### src/rtl/ahbl_pkg.sv
// Shared AHB-Lite encodings, the slave FSM state type and byte-enable decode
// used by ahbl_sram_slave and its write buffer.
package ahbl_pkg;

    localparam logic [1:0] HTRANS_IDLE   = 2'd0;
    localparam logic [1:0] HTRANS_BUSY   = 2'd1;
    localparam logic [1:0] HTRANS_NONSEQ = 2'd2;
    localparam logic [1:0] HTRANS_SEQ    = 2'd3;

    localparam logic [2:0] HSIZE_BYTE = 3'd0;
    localparam logic [2:0] HSIZE_HALF = 3'd1;
    localparam logic [2:0] HSIZE_WORD = 3'd2;

    localparam logic HRESP_OKAY  = 1'b0;
    localparam logic HRESP_ERROR = 1'b1;

    typedef enum logic [2:0] {
        ST_IDLE  = 3'd0,
        ST_DATA  = 3'd1,
        ST_STALL = 3'd2,
        ST_ERR1  = 3'd3,
        ST_ERR2  = 3'd4
    } ahbl_state_e;

    // Sizes above word are treated as a full word.
    function automatic logic [3:0] be_decode(input logic [2:0] hsize, input logic [1:0] addr_lo);
        logic [3:0] be;
        case (hsize)
            HSIZE_BYTE: be = 4'b0001 << addr_lo;
            HSIZE_HALF: be = 4'b0011 << {addr_lo[1], 1'b0};
            default:    be = 4'b1111;
        endcase
        return be;
    endfunction

endpackage

### src/rtl/ahbl_wbuf.sv
// One-entry posted write buffer: holds {addr, BE, data}, requests a drain while
// valid, and merges its bytes over SRAM read data for a matching word.
module ahbl_wbuf
    import ahbl_pkg::*;
#(
    parameter int AW = 12
) (
    input  logic          clk,
    input  logic          srst,
    input  logic          load,
    input  logic [AW-1:0] load_addr,
    input  logic [3:0]    load_be,
    input  logic [31:0]   load_data,
    input  logic          drain_ack,
    output logic          drain_req,
    output logic [AW-1:0] wb_addr,
    output logic [3:0]    wb_be,
    output logic [31:0]   wb_data,
    input  logic [AW-1:0] fwd_addr,
    input  logic [31:0]   fwd_rdata,
    output logic [31:0]   fwd_data
);

    logic          wb_valid_reg;
    logic [AW-1:0] wb_addr_reg;
    logic [3:0]    wb_be_reg;
    logic [31:0]   wb_data_reg;
    logic          fwd_match;

    // A load on the same edge as a drain keeps the buffer occupied.
    always_ff @(posedge clk) begin
        if (srst) begin
            wb_valid_reg <= 1'b0;
        end else if (load) begin
            wb_valid_reg <= 1'b1;
        end else if (drain_ack) begin
            wb_valid_reg <= 1'b0;
        end
        if (load) begin
            wb_addr_reg <= load_addr;
            wb_be_reg   <= load_be;
            wb_data_reg <= load_data;
        end
    end

    assign drain_req = wb_valid_reg;
    assign wb_addr   = wb_addr_reg;
    assign wb_be     = wb_be_reg;
    assign wb_data   = wb_data_reg;
    assign fwd_match = wb_valid_reg && (wb_addr_reg == fwd_addr);

    generate
        for (genvar gi = 0; gi < 4; gi++) begin : g_lane
            assign fwd_data[8*gi +: 8] = (fwd_match && wb_be_reg[gi]) ? wb_data_reg[8*gi +: 8]
                                                                     : fwd_rdata[8*gi +: 8];
        end
    endgenerate

endmodule

### src/rtl/ahbl_sram_slave.sv
// AHB-Lite slave in front of a 1-cycle synchronous SRAM with a posted write buffer.
// Define AHBL_SRAM_RANGE_CHECK_EN to answer out-of-range transfers with an ERROR.
module ahbl_sram_slave
    import ahbl_pkg::*;
#(
    parameter int DEPTH = 3072,
    parameter int AW    = 12
) (
    input  logic          HCLK,
    input  logic          HRESET,
    input  logic          HSEL,
    input  logic [31:0]   HADDR,
    input  logic [1:0]    HTRANS,
    input  logic          HWRITE,
    input  logic [2:0]    HSIZE,
    input  logic [31:0]   HWDATA,
    input  logic          HREADY,
    output logic          HREADYOUT,
    output logic          HRESP,
    output logic [31:0]   HRDATA,
    output logic          SRAMCS,
    output logic [3:0]    SRAMWEN,
    output logic [AW-1:0] SRAMADDR,
    output logic [31:0]   SRAMWDATA,
    input  logic [31:0]   SRAMRDATA
);

    ahbl_state_e   state_reg, state_next;
    logic          dp_write_reg, dp_in_range_reg;
    logic [AW-1:0] dp_addr_reg;
    logic [3:0]    dp_be_reg;

    logic [AW-1:0] haddr_word;
    logic          haddr_in_range, addr_accept, range_err, read_issue;
    logic          conflict, wb_load, drain_req, drain_ack;
    logic [AW-1:0] wb_addr;
    logic [3:0]    wb_be;
    logic [31:0]   fwd_data;
    logic          unused_bits;

    assign unused_bits    = ^{HADDR[31:AW+2], HTRANS[0]};
    assign haddr_word     = HADDR[AW+1:2];
    assign haddr_in_range = {1'b0, haddr_word} < (AW+1)'(DEPTH);
    assign addr_accept    = HSEL & HREADY & HTRANS[1] & ~HRESET;
    assign read_issue     = addr_accept & ~HWRITE & haddr_in_range;

`ifdef AHBL_SRAM_RANGE_CHECK_EN
    assign range_err = addr_accept & ~haddr_in_range;
`else
    assign range_err = 1'b0;
`endif

    // Uses the raw address-phase request, not HREADY, since HREADY reflects our own HREADYOUT here.
    assign conflict = (state_reg == ST_DATA) & dp_write_reg & dp_in_range_reg & drain_req
                    & HSEL & HTRANS[1] & ~HWRITE & haddr_in_range & ~HRESET;
    assign wb_load  = ~HRESET & dp_write_reg & dp_in_range_reg
                    & (((state_reg == ST_DATA) & ~conflict) | (state_reg == ST_STALL));
    assign drain_ack = drain_req & ~read_issue & ~HRESET;

    always_ff @(posedge HCLK) begin
        if (HRESET) begin
            state_reg       <= ST_IDLE;
            dp_write_reg    <= 1'b0;
            dp_in_range_reg <= 1'b0;
            dp_addr_reg     <= '0;
            dp_be_reg       <= '0;
        end else begin
            state_reg <= state_next;
            if (addr_accept) begin
                dp_write_reg    <= HWRITE;
                dp_in_range_reg <= haddr_in_range;
                dp_addr_reg     <= haddr_word;
                dp_be_reg       <= be_decode(HSIZE, HADDR[1:0]);
            end
        end
    end

    always_comb begin
        state_next = state_reg;
        case (state_reg)
            ST_ERR1: state_next = ST_ERR2;
            default: begin
                if (conflict)         state_next = ST_STALL;
                else if (range_err)   state_next = ST_ERR1;
                else if (addr_accept) state_next = ST_DATA;
                else                  state_next = ST_IDLE;
            end
        endcase
    end

    always_comb begin
        HREADYOUT = 1'b1;
        HRESP     = HRESP_OKAY;
        HRDATA    = '0;
        case (state_reg)
            ST_DATA: begin
                if (conflict) HREADYOUT = 1'b0;
                if (!dp_write_reg && dp_in_range_reg) HRDATA = fwd_data;
            end
            ST_ERR1: begin
                HREADYOUT = 1'b0;
                HRESP     = HRESP_ERROR;
            end
            ST_ERR2: HRESP = HRESP_ERROR;
            default: ;
        endcase
        // Reads own the SRAM port; the buffer drains in any other cycle.
        SRAMCS   = 1'b0;
        SRAMWEN  = 4'b0000;
        SRAMADDR = wb_addr;
        if (read_issue) begin
            SRAMCS   = 1'b1;
            SRAMADDR = haddr_word;
        end else if (drain_ack) begin
            SRAMCS  = 1'b1;
            SRAMWEN = wb_be;
        end
    end

    ahbl_wbuf #(.AW(AW)) u_wbuf (
        .clk       (HCLK),
        .srst      (HRESET),
        .load      (wb_load),
        .load_addr (dp_addr_reg),
        .load_be   (dp_be_reg),
        .load_data (HWDATA),
        .drain_ack (drain_ack),
        .drain_req (drain_req),
        .wb_addr   (wb_addr),
        .wb_be     (wb_be),
        .wb_data   (SRAMWDATA),
        .fwd_addr  (dp_addr_reg),
        .fwd_rdata (SRAMRDATA),
        .fwd_data  (fwd_data)
    );

endmodule
### config.mk
export PLATFORM = asap7
export DESIGN_NAME = ahbl_sram_slave
export DESIGN_NICKNAME = d
export VERILOG_FILES = /design/src/rtl/ahbl_pkg.sv /design/src/rtl/ahbl_wbuf.sv /design/src/rtl/ahbl_sram_slave.sv
export SDC_FILE = /design/constraint.sdc
export NUM_CORES = 1
export LEC_CHECK = 0
export ABC_AREA = 1
export BUFFER_PORTS_ARGS = -buffer_cell BUFx2_ASAP7_75t_R
export CAP_MARGIN = 20
export CORE_MARGIN = 1.2
export CORE_UTILIZATION = 55
export CORNER = TC
export CTS_CLUSTER_SIZE = 14
export DETAILED_ROUTE_END_ITERATION = 8
export GPL_ROUTABILITY_DRIVEN = 1
export PLACE_DENSITY = 0.89
export SLEW_MARGIN = 40
export SYNTH_ARGS = -nofsm -noshare
export SYNTH_HDL_FRONTEND = slang
export SYNTH_SLANG_ARGS = --single-unit
### constraint.sdc
# times in ps, capacitances in fF
create_clock -name HCLK -period 386 [get_ports HCLK]
set_input_delay 57.9 -clock HCLK [delete_from_list [all_inputs] [get_ports HCLK]]
set_output_delay 57.9 -clock HCLK [all_outputs]
set_load 2 [all_outputs]
==> run summary, run 1 <==
### Run status
- result of the run: complete, but fails checks
- failing checks: negative setup slack

### Logic synthesis
- Synthesized Nets: 624
- share of synthesized area occupied by flip-flops and latches: 0.316
- Post-Syn Instances: 518
- mean instance size in the synthesized netlist: 0.125 µm²
- synth unique cells: 27
- count of state elements after synthesis: 70
- number of warning messages in the yosys log: 1
- post-synthesis instance area: 64.5 µm²

### Clock network
- maximum level of the CTS H-tree: 3
- CTS clk-pin slew, worst paths: 23 ps
- clock tree from TritonCTS: built
- number of clock buffers inserted by TritonCTS: 9
- root buffer cell: BUFx4_ASAP7_75t_R
- CTS Sinks: 70
- clock insertion delay at the later pin of the skew report: 62 ps
- Longest Clk Path Bufs: 2
- number of buffers inserted for hold repair after clock tree synthesis: 0

### STA
- Worst Skew: 3.52 ps
- slew at the pin closest to its max-slew limit: 142 ps
- worst slew slack as a fraction of its limit: 0.558
- RSZ-0062 raised after global routing: true
- total of endpoints with negative setup slack in the final report: 16
- Final Max Tran Viols: 0
- Final Hold Viols: 0
- smallest setup slack after layout: -3.02 ps
- post-layout minimum cycle time: 389 ps
- Max Clock Freq: 2.57 GHz
- Final Cycle Share: 1.01
- post-route worst hold slack: 11.3 ps

### Power
- internal power component: 0.308 mW
- total power draw: 0.415 mW
- Power per Cell Area: 5090 nW/µm²
- sequential group share of total power: 0.538
- standby leakage power: 81.5 nW
- share of power burned in combinational logic: 0.140
- switching fraction of total power: 0.258
- switching power of the nets: 0.107 mW
- maximum resistive drop on vdd: 2.60 mV
- share of total power in the clock network: 0.322

### Drt
- drt via density: 6.41
- drt first-iter violations: 110
- final wirelength: 1410 µm
- number of remaining DRC errors: 0
- M4 wire length: 131 µm
- antenna viol nets, final: 0
- total length of routed M3 wires: 658 µm
- M2 Wirelength: 536 µm
- number of iterations in the first detailed-routing pass: 3
- max layer used: M5
- detail-routed net length per standard cell: 1.79 µm
- Via Count: 5036

### Setup path
- r2r startpoint: u_wbuf.drain_req$_SDFFE_PP0P_
- terminus of the critical flop-to-flop path: u_wbuf.wb_data[14]$_DFFE_PP_
- Worst Path Max Fanout: 6
- kind of critical path: reg2out
- Critical Path AT: 331 ps
- sort of element at the end of the critical path: output port
- internal reg-to-reg setup slack: 71 ps
- Critical Path RT: 328 ps
- startpoint kind of the worst setup timing path: flip-flop
- Reg2Reg Depth: 8

### Layout
- share of post-route cells with drive strength above 1: 0.364
- multi-input gate area in the final layout: 36.4 µm²
- count of fill cells added during filler insertion: 562
- leading cell types in the layout, fill and taps excluded: BUFx2_ASAP7_75t_R (148), INVx1_ASAP7_75t_R (93), OAI21x1_ASAP7_75t_R (83)
- non-filler cells, final: 786
- post-layout utilization of the core: 0.721
- total non-filler cell area in the finished layout: 81.6 µm²
- Post-layout nets: 809
- total area of sequential cells: 20.5 µm²
- Synth-to-Final Area Change: 26.4%
- most common cell after layout, fill and taps aside: BUFx2_ASAP7_75t_R
- Largest register FFs: 32
- number of antenna repair diodes: 0

### GRT
- maximum number of pins on one net before global-route repair: 33
- remaining global-route overflow: 0
- first-pass GRT wire length: 2260 µm
- number of global-route vias before repair: 4959
- total routing usage reported by global routing: 0.0967

### Place
- Port Buffer Count: 169
- Detail Placement HPWL: 1120 µm
- post-detailed-placement cell area: 77.4 µm²
- Routability Congestion: 0.549
- placed instance count: 749

### Worst hold path
- Worst Hold End: u_wbuf.wb_data[5]$_DFFE_PP_
- number of instances on the worst hold path: 3
- class of the worst hold path: in2reg
- hold wc startpoint: HWDATA[5]

### Die
- total I/O pin count: 189
- starting density of the core: 0.570
- core area: 113 µm²
- chip width: 13.2 µm
- num rows: 39
- Vert. Die Dim: 13.2 µm
- Die Outline Area: 175 µm²

### Run
- max_cap viols: 0

kinds of logic (layout without fill, tap and decap cells):
logic type / after synthesis / after routing / synth area share
compound gates: 152 / 152 / 0.274
xor+xnor: 14 / 14 / 0.0364
buf+inv: 127 / 317 / 0.120
flops: 70 / 70 / 0.316
simple gates: 155 / 155 / 0.254
cells in the mapped netlist, drive strengths merged:
cell type / instances / area (µm²)
DFFHQN: 70 / 20.4
NOR3: 2 / 0.321
INV: 96 / 4.24
NOR2: 30 / 2.74
AND3: 6 / 0.525
AOI21: 33 / 3.85
AO21: 16 / 1.40
BUF: 31 / 3.50
OA21: 1 / 0.102
OA22: 2 / 0.292
XOR2: 12 / 2.00
NAND2: 72 / 6.36
OA211: 13 / 1.52
AOI221: 4 / 0.816
NAND3: 34 / 5.45
OR3: 6 / 0.525
OAI21: 83 / 9.68
XNOR2: 2 / 0.350
AND2: 5 / 0.437
cell type report:
class / instances / area share
Multi-Input combinational cell: 321 / 0.446
Sequential cell: 70 / 0.251
Inverter: 96 / 0.0520
Timing Repair Buffer: 205 / 0.205
Clock inverter: 3 / 0.00268
Tap cell: 78 / 0.0279
Clock buffer: 13 / 0.0159
per-stage QoR:
step / TNS (ps) / setup WS [ps]
floorplan: 0 / 97.3
global placement: 0 / 46.7
detailed placement: 0 / 42.6
CTS: -0.134 / -0.134
global route: -356 / -14.4
finish: -26.6 / -3.02
how the worst max path moves through the flow:
| stage | cells after the start | end | start |
|---|---|---|---|
| floorplan | 8 | HRDATA[10] | dp_addr_reg[0]$_SDFFE_PP0P_ |
| global placement | 9 | HRDATA[27] | dp_addr_reg[0]$_SDFFE_PP0P_ |
| detailed placement | 9 | HRDATA[28] | dp_addr_reg[3]$_SDFFE_PP0P_ |
| CTS | 9 | HRDATA[1] | u_wbuf.wb_addr[3]$_DFFE_PP_ |
| global route | 9 | HRDATA[27] | u_wbuf.wb_addr[3]$_DFFE_PP_ |
| finish | 9 | HRDATA[14] | dp_addr_reg[3]$_SDFFE_PP0P_ |
repair_timing:
item,in CTS,in global routing
setup buffers,18,3
pin swaps,0,8
gates resized for setup,5,27
endpoints found under the setup margin,32,32
endpoints found under the hold margin,0,0
worst max-delay path, stage by stage, from the launching register on:
cell                  delay (ps)
DFFHQNx2_ASAP7_75t_R          73
XNOR2x1_ASAP7_75t_R           30
NAND2x1_ASAP7_75t_R           19
NOR2x1_ASAP7_75t_R            13
NAND2x1_ASAP7_75t_R           18
NOR2x2_ASAP7_75t_R            23
BUFx4f_ASAP7_75t_R            31
NAND3x1_ASAP7_75t_R           17
AOI21x1_ASAP7_75t_R           13
BUFx2_ASAP7_75t_R             28
layer usage:
metal | global-route usage | up-vias
M4 | 0.0301 | 95
M2 | 0.214 | 2610
M6 | 0 | 0
M1 | - | 2011
M3 | 0.189 | 320
M7 | 0 | -
M5 | 0.0394 | 0
power groups by stage:
| stage | sequential [mW] | combinational [mW] | clock (mW) |
|---|---|---|---|
| global placement | 0.233 | 0.0536 | 0 |
| floorplan | 0.233 | 0.0325 | 0 |
| finish | 0.223 | 0.0581 | 0.134 |
| global route | 0.223 | 0.0610 | 0.143 |
| detailed placement | 0.233 | 0.0546 | 0 |
| CTS | 0.223 | 0.0572 | 0.135 |
Note: power is estimated with default switching activity, not from simulation.
==> inputs of run 2 (changes only) <==
--- a/config.mk
+++ b/config.mk
@@ -9,12 +9,12 @@
 export BUFFER_PORTS_ARGS = -buffer_cell BUFx2_ASAP7_75t_R
 export CAP_MARGIN = 20
 export CORE_MARGIN = 1.2
-export CORE_UTILIZATION = 55
+export CORE_UTILIZATION = 51
 export CORNER = TC
 export CTS_CLUSTER_SIZE = 14
 export DETAILED_ROUTE_END_ITERATION = 8
 export GPL_ROUTABILITY_DRIVEN = 1
-export PLACE_DENSITY = 0.89
+export PLACE_DENSITY = 0.83
 export SLEW_MARGIN = 40
 export SYNTH_ARGS = -nofsm -noshare
 export SYNTH_HDL_FRONTEND = slang
==> constraint.sdc (replaced) <==
# times in ps, capacitances in fF
create_clock -name HCLK -period 400 [get_ports HCLK]
set_input_delay 60 -clock HCLK [delete_from_list [all_inputs] [get_ports HCLK]]
set_output_delay 60 -clock HCLK [all_outputs]
set_load 2 [all_outputs]
==> run 2 against run 1 <==
The flow now finishes without violations. Non-clock buffer count down 13. Setup slack better by 11 ps. Clock power up 19%. Via count fell by 3.7%. Critical path depth is 1 higher. Sequential power shrank 3%. Sequential share of layout area is 0.31 points higher. Largest cell class unchanged. First-iteration DRC count down 15%. Flip-flop and latch count is the same. Power rose by 3.4%.
==> run summary, run 2 (synthesis gave the netlist of run 1 again) <==
### Run status
- result of the run: complete, no violations

### Drt
- drt first-iter violations: 94, -15%
- drt via density: 6.24, -2.5%
- number of remaining DRC errors: 0, unchanged
- detail-routed net length per standard cell: 1.79 µm, about the same
- Via Count: 4852, -3.7%
- number of iterations in the first detailed-routing pass: 4, +1
- final wirelength: 1390 µm, -1.2%
- antenna viol nets, final: 0, unchanged

### Power
- internal power component: 0.326 mW, +5.9%
- share of power burned in combinational logic: 0.125, -0.015
- total power draw: 0.429 mW, +3.4%
- Power per Cell Area: 5330 nW/µm², +4.6%
- share of total power in the clock network: 0.372, +0.050
- standby leakage power: 78.4 nW, -3.8%
- switching fraction of total power: 0.240, -0.0181
- switching power of the nets: 0.103 mW, -3.9%
- sequential group share of total power: 0.503, -0.035
- maximum resistive drop on vdd: 2.56 mV, -1.6%

### Clock network
- Longest Clk Path Bufs: 2, unchanged
- clock insertion delay at the later pin of the skew report: 62 ps, about the same
- root buffer cell: BUFx4_ASAP7_75t_R
- CTS Sinks: 70, unchanged
- number of buffers inserted for hold repair after clock tree synthesis: 0, unchanged
- CTS clk-pin slew, worst paths: 24 ps, about the same
- clock tree from TritonCTS: built
- number of clock buffers inserted by TritonCTS: 9, unchanged
- maximum level of the CTS H-tree: 3, unchanged

### Setup path
- Reg2Reg Depth: 8, unchanged
- Worst Path Max Fanout: 6, unchanged
- Critical Path AT: 332 ps, about the same
- Critical Path RT: 340 ps, +12 ps
- kind of critical path: reg2out
- sort of element at the end of the critical path: output port
- startpoint kind of the worst setup timing path: flip-flop

### Layout
- share of post-route cells with drive strength above 1: 0.353, -0.0119
- Largest register FFs: 32, unchanged
- number of antenna repair diodes: 0, unchanged
- total area of sequential cells: 20.5 µm², unchanged
- Synth-to-Final Area Change: 24.9%
- multi-input gate area in the final layout: 36.4 µm², unchanged
- total non-filler cell area in the finished layout: 80.6 µm², -1.2%
- most common cell after layout, fill and taps aside: BUFx2_ASAP7_75t_R
- leading cell types in the layout, fill and taps excluded: BUFx2_ASAP7_75t_R (154), INVx1_ASAP7_75t_R (93), OAI21x1_ASAP7_75t_R (83)
- count of fill cells added during filler insertion: 649, +15%
- Post-layout nets: 796, -1.6%

### Die
- chip width: 13.6 µm, +3.2%
- Die Outline Area: 186 µm², +6.4%
- starting density of the core: 0.521, -0.0488
- num rows: 41, +5.1%
- core area: 124 µm², +9.4%
- total I/O pin count: 189, unchanged
- Vert. Die Dim: 13.6 µm, +3.2%

### STA
- post-route worst hold slack: 13.2 ps, +1.96 ps
- RSZ-0062 raised after global routing: true
- Final Hold Viols: 0, unchanged
- post-layout minimum cycle time: 392 ps
- worst slew slack as a fraction of its limit: 0.438, -0.119
- Worst Skew: 3.97 ps, +0.448 ps
- Final Cycle Share: 0.979
- total of endpoints with negative setup slack in the final report: 0, -16
- Max Clock Freq: 2.55 GHz
- Final Max Tran Viols: 0, unchanged
- slew at the pin closest to its max-slew limit: 180 ps, +38.2 ps

### GRT
- remaining global-route overflow: 0, unchanged
- first-pass GRT wire length: 2190 µm, -3.2%
- number of global-route vias before repair: 4798, -3.2%
- maximum number of pins on one net before global-route repair: 98, +200%
- total routing usage reported by global routing: 0.0906, -0.00613

### Run
- max_cap viols: 0, unchanged

### Worst hold path
- number of instances on the worst hold path: 3, unchanged
- class of the worst hold path: in2reg

### Place
- Detail Placement HPWL: 1090 µm, -2.4%
- post-detailed-placement cell area: 77.3 µm², -0.11%
- Routability Congestion: 0.557, +1.4%
- Port Buffer Count: 169, unchanged

[run 2: changes by cell type in the layout (fill, tap and decap cells not counted)]
cell	before	now
BUFx3_ASAP7_75t_R	50	33
BUFx2_ASAP7_75t_R	148	154
BUFx10_ASAP7_75t_R	0	5
BUFx4f_ASAP7_75t_R	3	0
INVx3_ASAP7_75t_R	3	1
BUFx12f_ASAP7_75t_R	2	1
BUFx16f_ASAP7_75t_R	1	0
[run 2: worst paths after layout]
| kind | start | end | slack (ps) |
|---|---|---|---|
| max | u_wbuf.wb_addr[0]$_DFFE_PP_ | HRDATA[2] | 8 |
| min | HWDATA[5] | u_wbuf.wb_data[5]$_DFFE_PP_ | 13 |
| max reg2reg | u_wbuf.drain_req$_SDFFE_PP0P_ | u_wbuf.wb_data[6]$_DFFE_PP_ | 86 |
| min reg2reg | dp_be_reg[0]$_SDFFE_PP0P_ | u_wbuf.wb_be[0]$_DFFE_PP_ | 53 |
[run 2: metal layers]
metal,wire (µm),vias up,global-route usage
M1,-,1988,-
M2,526,2472,0.206
M3,630,300,0.170
M4,148,92,0.0287
M5,88,0,0.0410
M6,0,0,0
M7,0,-,0
[run 2: timing repair]
| action | in CTS | in global routing |
|---|---|---|
| setup buffers | 4 | 4 |
| gates resized for setup | 2 | 23 |
| endpoints found under the setup margin | 32 | 32 |
| pin swaps | 2 | 1 |
| cloned | 0 | 1 |
[run 2: per-stage QoR]
stage	TNS, ps	worst slack [ps]	utilization	std cells
final	0	8.32	0.651	777
after detailed placement	0	56.3	0.625	752
after floorplan	0	109	-	518
after global placement	0	57.7	0.625	752
after global routing	-123	-7.37	0.651	777
after CTS	0	3.36	0.644	772
[run 2: worst max-delay path, cell delays in order (launching register included)]
cell                  delay (ps)
DFFHQNx1_ASAP7_75t_R          65
BUFx3_ASAP7_75t_R             25
XOR2x1_ASAP7_75t_R            21
NOR2x1_ASAP7_75t_R            14
NAND2x1_ASAP7_75t_R           18
NOR2x1_ASAP7_75t_R            16
NAND2x2_ASAP7_75t_R           24
BUFx3_ASAP7_75t_R             32
OAI21x1_ASAP7_75t_R           14
AOI21x1_ASAP7_75t_R           12
BUFx2_ASAP7_75t_R             27
[run 2: power groups by stage]
stage | clock (mW) | sequential (mW) | combinational [mW]
after detailed placement | 0 | 0.225 | 0.0528
after global placement | 0 | 0.225 | 0.0518
after global routing | 0.169 | 0.216 | 0.0563
after floorplan | 0 | 0.224 | 0.0313
after CTS | 0.162 | 0.216 | 0.0530
final | 0.160 | 0.216 | 0.0536
[run 2: cell type report]
cell class / instances / share of cell area
flip-flops and latches: 70 / 0.254
clock inverters: 1 / 0.000905
multi-input cells: 321 / 0.451
well taps: 82 / 0.0297
inverters: 96 / 0.0527
repair buffers: 192 / 0.188
clock buffers: 15 / 0.0233
==> inputs of run 3 (changes only) <==
==> constraint.sdc (replaced) <==
# times in ps, capacitances in fF
create_clock -name HCLK -period 444 [get_ports HCLK]
set_input_delay 66.6 -clock HCLK [delete_from_list [all_inputs] [get_ports HCLK]]
set_output_delay 66.6 -clock HCLK [all_outputs]
set_load 2 [all_outputs]
==> run 3 against run 2 <==
Critical path depth shrank 1. Setup slack gained 29 ps. Sequential share of layout area grew 0.28 points. Design area shrank 1.2%. Sequential power shrank 9.7%. Critical path type unchanged. Largest cell class unchanged. Highest routed layer unchanged.
==> run summary, run 3 (synthesis gave the netlist of run 1 again) <==
### Drt
- final wirelength: 1370 µm, -1.7%
- M4 wire length: 158 µm, +6.8%
- detail-routed net length per standard cell: 1.77 µm, -1.5%
- Via Count: 4925, +1.5%
- drt first-iter violations: 38, -60%
- drt via density: 6.35, +1.8%
- number of remaining DRC errors: 0, unchanged
- total length of routed M3 wires: 615 µm, -2.4%
- antenna viol nets, final: 0, unchanged
- number of iterations in the first detailed-routing pass: 2, -2
- M2 Wirelength: 504 µm, -4.2%

### Die
- starting density of the core: 0.521, unchanged
- Die Outline Area: 186 µm², unchanged
- Vert. Die Dim: 13.6 µm, unchanged
- total I/O pin count: 189, unchanged
- num rows: 41, unchanged
- core area: 124 µm², unchanged
- chip width: 13.6 µm, unchanged

### GRT
- number of global-route vias before repair: 4811, +0.27%
- first-pass GRT wire length: 2140 µm, -2.3%
- remaining global-route overflow: 0, unchanged
- total routing usage reported by global routing: 0.0891, -0.00144
- maximum number of pins on one net before global-route repair: 98, unchanged

### Layout
- share of post-route cells with drive strength above 1: 0.348, -0.00475
- most common cell after layout, fill and taps aside: BUFx2_ASAP7_75t_R
- leading cell types in the layout, fill and taps excluded: BUFx2_ASAP7_75t_R (171), INVx1_ASAP7_75t_R (93), OAI21x1_ASAP7_75t_R (83)
- Largest register FFs: 32, unchanged
- Post-layout nets: 794, -0.25%
- number of antenna repair diodes: 0, unchanged
- non-filler cells, final: 775, -0.26%
- Synth-to-Final Area Change: 23.3%

### Place
- Port Buffer Count: 169, unchanged
- Detail Placement HPWL: 1100 µm, +0.34%
- placed instance count: 753, +0.13%
- Routability Congestion: 0.552, -0.92%

### Setup path
- terminus of the critical flop-to-flop path: u_wbuf.wb_data[9]$_DFFE_PP_
- Worst Path Buf+Inv: 2, -1
- Critical Path AT: 341 ps, +9 ps
- internal reg-to-reg setup slack: 141 ps, +55 ps
- Worst Path Max Fanout: 13, +7
- Critical Path RT: 377 ps, +37 ps
- r2r startpoint: u_wbuf.drain_req$_SDFFE_PP0P_
- sort of element at the end of the critical path: output port
- family of cells with the greatest summed delay on the critical path: simple AND/OR/NAND/NOR gates
- CP dominant cell by count: NOR2x1_ASAP7_75t_R
- worst-path cell chain: XOR2x2, NOR2x1, NAND2x1, NOR2x1, NAND2x2, BUFx4f, OAI21x1, AOI21x1, BUFx2
- master of the slowest instance on the critical path: DFFHQNx1_ASAP7_75t_R
- kind of critical path: reg2out
- Critical Path Max Stage Delay: 65 ps, about the same
- startpoint kind of the worst setup timing path: flip-flop
- Reg2Reg Depth: 8, unchanged

### Clock network
- clock tree from TritonCTS: built
- Longest Clk Path Bufs: 2, unchanged
- number of clock buffers inserted by TritonCTS: 9, unchanged
- root buffer cell: BUFx4_ASAP7_75t_R
- number of buffers inserted for hold repair after clock tree synthesis: 0, unchanged
- clock insertion delay at the later pin of the skew report: 62 ps, about the same
- CTS Sinks: 70, unchanged
- maximum level of the CTS H-tree: 3, unchanged
- CTS clk-pin slew, worst paths: 24 ps, about the same

### Run status
- result of the run: complete, no violations

### STA
- Max Clock Freq: 2.46 GHz
- RSZ-0062 raised after global routing: false
- total of endpoints with negative setup slack in the final report: 0, unchanged
- worst slew slack as a fraction of its limit: 0.499, +0.0607
- Final Max Tran Viols: 0, unchanged
- slew at the pin closest to its max-slew limit: 160 ps, -19.4 ps
- Worst Skew: 4.28 ps, +0.316 ps
- post-layout minimum cycle time: 407 ps
- Total Neg Setup Slack: 0 ps, unchanged
- Final Cycle Share: 0.917
- Final Hold Viols: 0, unchanged

### Power
- maximum resistive drop on vdd: 2.50 mV, -2.5%
- sequential group share of total power: 0.522, +0.019
- internal power component: 0.280 mW, -14%
- switching fraction of total power: 0.250, +0.0102
- switching power of the nets: 0.0932 mW, -9.4%
- Power per Cell Area: 4690 nW/µm², -12%
- share of power burned in combinational logic: 0.127, +0.002
- standby leakage power: 75.2 nW, -4.0%
- share of total power in the clock network: 0.351, -0.021

### Worst hold path
- class of the worst hold path: in2reg
- Worst Hold End: u_wbuf.wb_data[5]$_DFFE_PP_
- hold wc startpoint: HWDATA[5]
- number of instances on the worst hold path: 3, unchanged

### Run
- max_cap viols: 0, unchanged

-- run 3: cell types whose count changed in the layout (fill, tap and decap cells not counted), sizes merged --
cell | previous run | this run
BUF | 207 | 204
INV | 97 | 98
-- run 3: area by class of cell --
| type | count | area (µm²) |
|---|---|---|
| Multi-Input combinational cell | 321 | 36.4 |
| Tap cell | 82 | 2.39 |
| Timing Repair Buffer | 190 | 14.4 |
| Clock buffer | 14 | 1.59 |
| Fill cell | 645 | 44.2 |
| Inverter | 96 | 4.24 |
| Clock inverter | 2 | 0.146 |
| Sequential cell | 70 | 20.4 |
-- run 3: worst max path at each step --
stage / start / end / slack, ps / cells past startpoint
after floorplan: HADDR[12] / SRAMADDR[3] / 146 / 7
after global placement: dp_addr_reg[3]$_SDFFE_PP0P_ / HRDATA[1] / 82 / 9
after detailed placement: dp_addr_reg[7]$_SDFFE_PP0P_ / HRDATA[4] / 76 / 9
after CTS: dp_addr_reg[6]$_SDFFE_PP0P_ / HRDATA[4] / 5 / 9
after global routing: dp_addr_reg[7]$_SDFFE_PP0P_ / HRDATA[4] / 22 / 9
final: u_wbuf.wb_addr[9]$_DFFE_PP_ / HRDATA[4] / 37 / 9
-- run 3: metal layers --
layer | vias to the layer above | global-route usage | share of wire
M7 | - | 0 | 0
M6 | 0 | 0 | 0
M5 | 0 | 0.0383 | 0.066
M4 | 86 | 0.0348 | 0.12
M3 | 308 | 0.172 | 0.45
M2 | 2551 | 0.193 | 0.37
M1 | 1980 | - | -
-- run 3: power by group through the flow --
stage	registers, mW	clock network, mW	logic [mW]
after CTS	0.195	0.133	0.0477
after global routing	0.195	0.139	0.0499
after detailed placement	0.203	0	0.0475
after global placement	0.203	0	0.0468
final	0.195	0.131	0.0475
after floorplan	0.202	0	0.0282
-- run 3: timing repair --
item                                    CTS  global route
endpoints found under the hold margin     0             0
setup buffers                             0             6
gates resized for setup                   0             2
endpoints found under the setup margin    0            19
-- run 3: worst min-delay path, delay by kind of cell --
family	cells	cell delay [ps]
buffers and inverters	2	23
AOI/OAI and AO/OA	1	8
-- run 3: per-stage QoR --
stage                     total power, mW  hold slack, ps  cell area, µm²  setup WS, ps  utilization
after floorplan                     0.230            52.1            64.5           146            -
after global placement              0.249            54.5            77.3          81.7        0.624
after detailed placement            0.250            54.3            77.3          76.1        0.624
after CTS                           0.375            18.3            79.0          4.84        0.639
after global routing                0.383            16.9            79.6          21.7        0.643
final                               0.373            20.0            79.6          36.9        0.643
